`src/rtl/crp16_boot_loader_pkg.sv`:
```
// crp16_boot_loader_pkg: shared state encoding and widths for the program loader
package crp16_boot_loader_pkg;
  localparam int WORD_W = 16;
  localparam int BYTE_W = 8;
  localparam int CSUM_W = 8;
  typedef enum logic [2:0] {
    ST_CNT_LO, ST_CNT_HI, ST_DATA_LO, ST_DATA_HI, ST_WRITE, ST_CSUM, ST_RUN, ST_ERROR
  } state_t;
endpackage

```
`src/rtl/crp16_boot_loader_if.sv`:
```
// crp16_boot_loader_if: host byte link plus RAM port A as seen by the loader
interface crp16_boot_loader_if;
  import crp16_boot_loader_pkg::*;
  logic [BYTE_W-1:0] byte_in;
  logic byte_valid;
  logic byte_ready;
  logic [WORD_W-1:0] ram_address_a;
  logic [WORD_W-1:0] ram_data_a;
  logic ram_wren_a;
  logic [WORD_W-1:0] ram_q_a;
  modport slave (
    input byte_in, byte_valid, ram_q_a,
    output byte_ready, ram_address_a, ram_data_a, ram_wren_a
  );
  modport master (
    output byte_in, byte_valid, ram_q_a,
    input byte_ready, ram_address_a, ram_data_a, ram_wren_a
  );
endinterface

```
`src/rtl/crp16_boot_loader_byte_assembler.sv`:
```
// crp16_boot_loader_byte_assembler: joins a little-endian byte pair into a word with a valid strobe
module crp16_boot_loader_byte_assembler
  import crp16_boot_loader_pkg::*;
(
  input  logic clock,
  input  logic reset,
  input  logic [BYTE_W-1:0] byte_in,
  input  logic lo_en,
  input  logic hi_en,
  output logic [WORD_W-1:0] word,
  output logic word_valid
);
  logic [BYTE_W-1:0] lo, hi;
  always_ff @(posedge clock) begin
    if (reset) begin
      lo <= '0;
      hi <= '0;
      word_valid <= 1'b0;
    end else begin
      if (lo_en) lo <= byte_in;
      if (hi_en) hi <= byte_in;
      word_valid <= hi_en;
    end
  end
  assign word = {hi, lo};
endmodule

```
`src/rtl/crp16_boot_loader.sv`:
```
// crp16_boot_loader: receives a framed program image into RAM port A, then releases the core
module crp16_boot_loader
  import crp16_boot_loader_pkg::*;
#(
  parameter logic [WORD_W-1:0] LOAD_BASE = 16'h0000
) (
  input  logic clock,
  input  logic reset,
  crp16_boot_loader_if.slave bus,
  input  logic load_req,
  output logic cpu_reset,
  input  logic [WORD_W-1:0] cpu_address_a,
  output logic [WORD_W-1:0] cpu_q_a,
  output logic loading,
  output logic load_error
);
  state_t state;
  logic [WORD_W-1:0] count, index, word;
  logic [CSUM_W-1:0] csum;
  logic accept, word_valid, run;
  assign run = state == ST_RUN;
  assign loading = state inside {ST_CNT_LO, ST_CNT_HI, ST_DATA_LO, ST_DATA_HI, ST_WRITE, ST_CSUM};
  assign bus.byte_ready = loading && state != ST_WRITE;
  assign accept = bus.byte_valid && bus.byte_ready;
  // RUN hands port A to the core's fetch; the read path stays combinational
  assign bus.ram_address_a = run ? cpu_address_a : LOAD_BASE + index;
  assign bus.ram_data_a = word;
  assign bus.ram_wren_a = state == ST_WRITE && word_valid;
  assign cpu_q_a = run ? bus.ram_q_a : '0;
  crp16_boot_loader_byte_assembler u_asm (
    .clock(clock),
    .reset(reset),
    .byte_in(bus.byte_in),
    .lo_en(accept && state == ST_DATA_LO),
    .hi_en(accept && state == ST_DATA_HI),
    .word(word),
    .word_valid(word_valid)
  );
  always_ff @(posedge clock) begin
    if (reset) begin
      state <= ST_CNT_LO;
      count <= '0;
      index <= '0;
      csum <= '0;
      cpu_reset <= 1'b1;
      load_error <= 1'b0;
    end else begin
      case (state)
        ST_CNT_LO: if (accept) begin
          count[7:0] <= bus.byte_in;
          state <= ST_CNT_HI;
        end
        ST_CNT_HI: if (accept) begin
          count[15:8] <= bus.byte_in;
          state <= {bus.byte_in, count[7:0]} == '0 ? ST_CSUM : ST_DATA_LO;
        end
        ST_DATA_LO: if (accept) begin
          csum <= csum + bus.byte_in;
          state <= ST_DATA_HI;
        end
        ST_DATA_HI: if (accept) begin
          csum <= csum + bus.byte_in;
          state <= ST_WRITE;
        end
        ST_WRITE: begin
          index <= index + 16'd1;
          state <= index + 16'd1 == count ? ST_CSUM : ST_DATA_LO;
        end
        ST_CSUM: if (accept) begin
          state <= bus.byte_in == csum ? ST_RUN : ST_ERROR;
          cpu_reset <= bus.byte_in != csum;
          load_error <= bus.byte_in != csum;
        end
        ST_RUN, ST_ERROR: if (load_req) begin
          state <= ST_CNT_LO;
          count <= '0;
          index <= '0;
          csum <= '0;
          cpu_reset <= 1'b1;
          load_error <= 1'b0;
        end
        default: state <= ST_CNT_LO;
      endcase
    end
  end
endmodule

```
`src/flat_wrapper.sv`:
```
// flat-port wrapper written by rule: the top's interface ports become plain ports
module crp16_boot_loader_flat import crp16_boot_loader_pkg::*;
#(
  parameter logic [WORD_W-1:0] LOAD_BASE = 16'h0000
)
  (clock, reset, load_req, cpu_reset, cpu_address_a, cpu_q_a, loading, load_error, bus_byte_in, bus_byte_valid, bus_ram_q_a, bus_byte_ready, bus_ram_address_a, bus_ram_data_a, bus_ram_wren_a);
  crp16_boot_loader_if bus_i ();
  input  logic clock;
  input  logic reset;
  input  logic load_req;
  output logic cpu_reset;
  input  logic [WORD_W-1:0] cpu_address_a;
  output logic [WORD_W-1:0] cpu_q_a;
  output logic loading;
  output logic load_error;
  input wire logic [$bits(bus_i.byte_in)-1:0] bus_byte_in;
  input wire logic [$bits(bus_i.byte_valid)-1:0] bus_byte_valid;
  input wire logic [$bits(bus_i.ram_q_a)-1:0] bus_ram_q_a;
  output wire logic [$bits(bus_i.byte_ready)-1:0] bus_byte_ready;
  output wire logic [$bits(bus_i.ram_address_a)-1:0] bus_ram_address_a;
  output wire logic [$bits(bus_i.ram_data_a)-1:0] bus_ram_data_a;
  output wire logic [$bits(bus_i.ram_wren_a)-1:0] bus_ram_wren_a;
  assign bus_i.byte_in = bus_byte_in;
  assign bus_i.byte_valid = bus_byte_valid;
  assign bus_i.ram_q_a = bus_ram_q_a;
  assign bus_byte_ready = bus_i.byte_ready;
  assign bus_ram_address_a = bus_i.ram_address_a;
  assign bus_ram_data_a = bus_i.ram_data_a;
  assign bus_ram_wren_a = bus_i.ram_wren_a;
  crp16_boot_loader #(.LOAD_BASE(LOAD_BASE)) u_core (.clock(clock), .reset(reset), .bus(bus_i), .load_req(load_req), .cpu_reset(cpu_reset), .cpu_address_a(cpu_address_a), .cpu_q_a(cpu_q_a), .loading(loading), .load_error(load_error));
endmodule
```
`config.mk`:
```
export PLATFORM = ihp-sg13g2
export DESIGN_NAME = crp16_boot_loader_flat
export DESIGN_NICKNAME = d
export VERILOG_FILES = /design/src/rtl/crp16_boot_loader_pkg.sv /design/src/rtl/crp16_boot_loader_if.sv /design/src/rtl/crp16_boot_loader_byte_assembler.sv /design/src/rtl/crp16_boot_loader.sv /design/src/flat_wrapper.sv
export SDC_FILE = /design/constraint.sdc
export NUM_CORES = 1
export LEC_CHECK = 0
export BUFFER_PORTS_ARGS = -buffer_cell sg13g2_buf_2
export CORE_MARGIN = 22
export CORE_UTILIZATION = 32
export CTS_CLUSTER_SIZE = 6
export DETAILED_ROUTE_END_ITERATION = 16
export GPL_TIMING_DRIVEN = 0
export PLACE_DENSITY_LB_ADDON = 0.12
export SETUP_SLACK_MARGIN = 0.1
export SYNTH_ARGS = -nofsm -noshare
export SYNTH_HDL_FRONTEND = slang
export SYNTH_SLANG_ARGS = --single-unit
```
`constraint.sdc`:
```
create_clock -name clock -period 3.8 [get_ports clock]
set_input_delay 0.38 -clock clock [delete_from_list [all_inputs] [get_ports clock]]
set_output_delay 0.38 -clock clock [all_outputs]
set_load 0.05 [all_outputs]
```
==> results.sh, run 1 <==
export IMPL_grt_max_degree=17
export IMPL_tns_ns=0
export IMPL_setup_violations=0
export IMPL_cts_resized=0
export IMPL_gp_congestion=0.5397
export IMPL_core_area_mm2=0.02410
export IMPL_synth_top_area_share_pct=39.11
export IMPL_num_rows=41
export IMPL_drv_cap=0
export IMPL_critPathMaxFanout=8
export IMPL_crit_path_start_kind="flip-flop"
export IMPL_synth_area_per_cell_um2=14.30
export IMPL_antenna_cells=0
export IMPL_clk_pin_slew_worst_paths_ns=0.03
export IMPL_rsz0062_at_grt="no"
export IMPL_grt_usage_pct=6.843
export IMPL_hold_viol_final=0
export IMPL_vias=4388
export IMPL_io_pins=97
export IMPL_skew_ns=0.003852
export IMPL_numCtsBuffers=17
export IMPL_antenna_left=0
export IMPL_place_ws_ns=1.501
export IMPL_taps=0
export IMPL_gr_total_overflow=0
export IMPL_dieArea_mm2=0.03992
export IMPL_drt_pass1_iterations=4
export IMPL_drc=0
export IMPL_antenna_found_initial=0
export IMPL_clock_root_buffer="buf_8"
export IMPL_cts_sinks=62
export IMPL_cts_buffer_depth=2
export IMPL_synth_area_top_cells="dfrbpq_1, a21oi_1, nor2_1"
export IMPL_finalCriticalPeriod_ns=2.563
export IMPL_die_w_um=199.8
export IMPL_yosysTopAreaCell="dfrbpq_1"
export IMPL_period_share_pct=67.44
export IMPL_power_density_mw_per_mm2=194.9
export IMPL_violations="max-fanout violations"
export IMPL_grt_pass1_vias=4331
export IMPL_outcome="complete, but fails checks"
export IMPL_grt_pass1_wl_um=30380
export IMPL_synth_cells=543
export IMPL_drv_slew=0
export IMPL_ir_worst_vdd_mv=2.705
export IMPL_drv_fanout=1
export IMPL_synth_compound_area_share_pct=16.60
export IMPL_setup_slack_ns=1.237
export IMPL_cts_setup_buffers=0
export IMPL_viasPerCell=5.890
export IMPL_dpl_hpwl_um=16460
export IMPL_path_class="reg -> out"
export IMPL_drive_gt1_share_pct=16.91
export IMPL_fin_nets=789
export IMPL_yosys_area_share_xor_xnor_pct=4.112
export IMPL_r2r_start="u_core.index[3]"
export IMPL_synth_comb_area_leader="simple AND/OR/NAND/NOR gates"
export IMPL_clock_latency_ns=0.29
export IMPL_wl_um=20160
export IMPL_yosys_area_share_simple_pct=27.17
export IMPL_maxSlewHeadroom_pct=83.62
export IMPL_synth_cell_types=37
export IMPL_start_util_pct=32.23
export IMPL_area_delta_synth_final_pct=28.97
export IMPL_grtUsagemetal4_pct=0
export IMPL_port_buffers=89
export IMPL_hold_class="reg -> reg"
export IMPL_ys_seq_area_share_pct=39.11
export IMPL_arrival_ns=2.18
export IMPL_cts_max_level=4
export IMPL_final_util_pct=41.56
export IMPL_worstMarginPinSlew_ns=0.4106
export IMPL_syn_area_mm2=0.007767
export IMPL_cp_end_kind="primary output"
export IMPL_cp_startpoint="u_core.state[2]"
export IMPL_synthMuxAreaShare_pct=3.761
export IMPL_synthFlopType="dfrbpq_1"
export IMPL_min_delay_start="u_core.u_asm.hi[2]"
export IMPL_die_y_um=199.8
export IMPL_grt_busiest_layer="Metal2"
export IMPL_leakagePower_nw=929.1
export IMPL_clock_fmax_ghz=0.3902
export IMPL_use_metal3_pct=10.69
export IMPL_synth_seq_cells=62
export IMPL_cp_required_ns=3.42
export IMPL_cts_tree="built"
export IMPL_wl_per_cell_um=27.06
export IMPL_cts_hold_buf=0
export IMPL_ys_warn_count=1
export IMPL_grt_metal2_usage_pct=17.45
export IMPL_drt_iter0_markers=249
## where the power goes
group | internal [W] | switching, W
registers | 0.000909 | 0.00000936
clock network | 0.000630 | 0.000243
logic | 0.0000563 | 0.000104
total | 0.00160 | 0.000356
## logic make-up (layout without fill, tap and decap cells)
group,Yosys count,count (layout)
compound gates,129,129
xor+xnor,22,22
buf+inv,70,211
flops,62,62
mux,16,16
other cells,1,62
simple gates,243,243
## placed cells by master, fill, tap and decap left out, types with 27 or more instances in the layout
cell type,synthesis,final
a22oi_1,27,27
buf_1,36,69
nand2_1,61,61
dfrbpq_1,62,62
and2_1,29,29
buf_2,4,93
tiehi,1,62
nor2_1,62,62
a21oi_1,50,50
o21ai_1,36,36
## synthesized netlist by cell type (15+ instances only)
| cell | count |
|---|---|
| nand2_1 | 61 |
| inv_1 | 20 |
| nor3_1 | 17 |
| mux2_1 | 15 |
| nor2_1 | 62 |
| and2_1 | 29 |
| nand3_1 | 16 |
| a21oi_1 | 50 |
| a22oi_1 | 27 |
| dfrbpq_1 | 62 |
| buf_1 | 36 |
| o21ai_1 | 36 |
## layer usage
layer | wire length, um | part of all wire (%)
Metal2 | 10530 | 52
Metal3 | 8845 | 44
Metal4 | 783 | 3.9
Metal5 | 4 | 0.020
## flip-flops by register name, indices dropped and copies added (netlist names), 3 cells and up
| register | cells |
|---|---|
| u_core.count | 16 |
| u_core.index | 16 |
| u_core.csum | 8 |
| u_core.u_asm.hi | 8 |
| u_core.u_asm.lo | 8 |
| u_core.state | 3 |
## worst max-delay path, cell delays in order (launching register included)
cell and delay, ns:
dfrbpq_1 0.18, buf_1 0.10, buf_1 0.16, and2_1 0.12, buf_1 0.13, inv_1 0.09, nor2_1 0.06, buf_1 0.11
buf_1 0.24, buf_2 0.15, buf_1 0.20, mux2_1 0.21, buf_2 0.14
## through the flow
stage                     power (W)  instances  hold slack, ns  area (um^2)
after floorplan            0.001026        604          0.2804         8210
after global placement     0.001075        693          0.2881         9018
after detailed placement   0.001086        725          0.2929         9250
after CTS                  0.001967        744          0.3005        10010
after global routing       0.002012        745          0.3172        10020
final                      0.001953        745          0.2945        10020
## cell type report
type                            instances  area, um^2
Clock inverter                          2       10.89
Clock buffer                           17       749.3
Tie cell                               62       450.0
Buffer                                 50       602.4
Multi-Input combinational cell        410        4012
Sequential cell                        62        3037
Inverter                               20       108.9
Timing Repair Buffer                  122        1047
Fill cell                            1554       14090
## final timing paths
| check | to | slack [ns] | depth (start not counted) |
|---|---|---|---|
| min reg2reg | u_core.u_asm.hi[2] | 0.29 | 2 |
| min | u_core.u_asm.hi[2] | 0.29 | 2 |
| max | bus_ram_address_a[9] | 1.24 | 12 |
| max reg2reg | u_core.state[0] | 1.71 | 9 |
Power figures use the tool's default switching activity.
==> run 2: changes to the inputs <==
--- a/config.mk
+++ b/config.mk
@@ -5,6 +5,7 @@
 export SDC_FILE = /design/constraint.sdc
 export NUM_CORES = 1
 export LEC_CHECK = 0
+export ABC_AREA = 1
 export BUFFER_PORTS_ARGS = -buffer_cell sg13g2_buf_2
 export CORE_MARGIN = 22
 export CORE_UTILIZATION = 32
==> constraint.sdc (replaced) <==
create_clock -name clock -period 2.57 [get_ports clock]
set_input_delay 0.257 -clock clock [delete_from_list [all_inputs] [get_ports clock]]
set_output_delay 0.257 -clock clock [all_outputs]
set_load 0.05 [all_outputs]
==> results.sh, run 2 <==
export IMPL_cp_startpoint="u_core.state[2]"
export IMPL_grt_max_degree=17
export IMPL_ys_warn_count=1
export IMPL_grt_usage_pct=6.163
export IMPL_mostFrequentLayoutCells="nand2_1, buf_2, inv_1, a21oi_1"
export IMPL_clk_pin_slew_worst_paths_ns=0.03
export IMPL_core_area_mm2=0.02117
export IMPL_ys_seq_area_share_pct=43.61
export IMPL_die_w_um=191.5
export IMPL_start_util_pct=32.91
export IMPL_path_class="reg -> out"
export IMPL_die_y_um=191.5
export IMPL_synth_cell_types=29
export IMPL_skew_ns=0.003718
export IMPL_holdWs_ns=0.2010
export IMPL_port_buffers=87
export IMPL_setup_violations=0
export IMPL_arrival_ns=1.82
export IMPL_yosys_area_share_xor_xnor_pct=4.168
export IMPL_period_share_pct=80.94
export IMPL_drt_iter0_markers=118
export IMPL_area_delta_synth_final_pct=30.89
export IMPL_r2r_start="u_core.index[0]"
export IMPL_drv_fanout=1
export IMPL_synth_seq_cells=62
export IMPL_crit_path_start_kind="flip-flop"
export IMPL_num_rows=38
export IMPL_cp_required_ns=2.31
export IMPL_syn_area_mm2=0.006965
export IMPL_clock_latency_ns=0.29
export IMPL_antenna_found_initial=0
export IMPL_place_ws_ns=0.5887
export IMPL_synth_cells=526
export IMPL_gr_total_overflow=0
export IMPL_drv_cap=0
export IMPL_critPathMaxFanout=8
export IMPL_min_delay_start="bus_byte_valid"
export IMPL_numCtsBuffers=17
export IMPL_clock_fmax_ghz=0.4807
export IMPL_top_regs="u_core.count (16), u_core.index (16)"
export IMPL_cts_resized=0
export IMPL_grt_pass1_vias=3971
export IMPL_drc=0
export IMPL_synth_area_per_cell_um2=13.24
export IMPL_final_util_pct=43.07
export IMPL_fin_nets=759
export IMPL_drv_slew=0
export IMPL_cts_max_level=4
export IMPL_cts_hold_buf=0
export IMPL_rrSetupSlack_ns=0.61
export IMPL_holdPathEnd="u_core.state[2]"
export IMPL_hold_viol_final=0
export IMPL_grt_pass1_wl_um=25510
export IMPL_wl_metal2_um=8042
export IMPL_outcome="complete, but fails checks"
export IMPL_hold_class="in -> reg"
export IMPL_synth_top_area_share_pct=43.61
export IMPL_viasPerCell=5.231
export IMPL_rsz0062_at_grt="no"
export IMPL_cp_end_kind="primary output"
export IMPL_drt_pass1_iterations=4
export IMPL_cts_setup_buffers=0
export IMPL_synth_comb_area_leader="simple AND/OR/NAND/NOR gates"
export IMPL_dpl_hpwl_um=13440
export IMPL_finalCriticalPeriod_ns=2.080
export IMPL_dr_wl_metal4_um=157
export IMPL_wl_per_cell_um=23.31
export IMPL_cts_tree="built"
export IMPL_power_density_mw_per_mm2=323.7
export IMPL_placed_cells=696
export IMPL_worstMarginPinSlew_ns=0.3534
export IMPL_tns_ns=0
export IMPL_top_layer="Metal4"
export IMPL_antenna_cells=0
export IMPL_dieArea_mm2=0.03669
export IMPL_clock_root_buffer="buf_8"
export IMPL_maxSlewHeadroom_pct=85.90
export IMPL_min_path_cells=3
export IMPL_fin_cells=715
export IMPL_synth_most_common_cell="nand2_1"
export IMPL_cts_buffer_depth=2
export IMPL_leakagePower_nw=787.2
export IMPL_synth_compound_area_share_pct=14.79
export IMPL_wl_metal3_um=8469
export IMPL_gp_congestion=0.5875
export IMPL_cts_sinks=62
export IMPL_vias=3740
export IMPL_rr_worst_depth=12
export IMPL_yosysTopAreaCell="dfrbpq_1"
export IMPL_synth_common_cells="nand2_1, a21oi_1, inv_1"
export IMPL_ir_worst_vdd_mv=9.968
export IMPL_taps=0
export IMPL_synth_area_top_cells="dfrbpq_1, nand2_1, a21oi_1"
export IMPL_antenna_left=0
export IMPL_fill_cells=1384
export IMPL_drive_gt1_share_pct=16.08
export IMPL_setup_slack_ns=0.4898
export IMPL_synthMuxAreaShare_pct=0.2605
export IMPL_wl_um=16670
export IMPL_violations="max-fanout violations"
export IMPL_timing_rr_end="u_core.state[0]"
export IMPL_yosys_area_share_simple_pct=27.38
export IMPL_synthFlopType="dfrbpq_1"
export IMPL_final_common_cell="nand2_1"
export IMPL_io_pins=97
run 2: power by group:
group | total (W) | internal (W) | switching [W]
combinational | 0.000279 | 0.0000985 | 0.000181
clock | 0.00129 | 0.000931 | 0.000359
sequential | 0.00138 | 0.00136 | 0.0000189
total | 0.00295 | 0.00239 | 0.000559
run 2: final cells by class:
cell class,instances,area [um^2],share of cell area (%)
buffer,34,308.4,3.383
timing repair buffer,109,948.9,10.41
clock buffer,17,749.3,8.219
inverter,66,366.5,4.020
multi-input combinational,363,3246,35.60
sequential,62,3037,33.31
tie,62,450.0,4.935
clock inverter,2,10.89,0.1194
run 2: cells by family after synthesis:
family	Yosys count
flops	62
simple gates	232
mux	1
compound gates	110
xor+xnor	20
buf+inv	100
other cells	1
run 2: stage by stage:
stage          power (W)  instance area, um^2
2_1_floorplan   0.001578                 7408
3_3_place_gp    0.001660                 8197
3_5_place_dp    0.001671                 8357
4_1_cts         0.002978                 9117
5_1_grt         0.003047                 9117
6_report        0.002951                 9117
run 2: worst max-delay path by stage:
stage / end / cells past startpoint
after floorplan: u_core.state[2] / 11
after CTS: bus_ram_wren_a / 9
after global routing: bus_ram_wren_a / 9
after detailed placement: u_core.state[0] / 11
final: bus_ram_wren_a / 9
after global placement: u_core.state[2] / 11
run 2: per-layer routing:
layer / vias up / global-route usage, %
Metal1: 2069 / -
Metal4: 0 / 0
Metal2: 1637 / 13.93
Metal3: 34 / 11.01
Metal5: - / 0
run 2: worst max-delay path: stages, from the launching register on:
cell,delay (ns)
dfrbpq_1,0.17
buf_1,0.14
inv_1,0.12
nor2_1,0.12
buf_4,0.13
buf_1,0.20
buf_1,0.17
buf_1,0.22
and2_1,0.14
buf_2,0.14
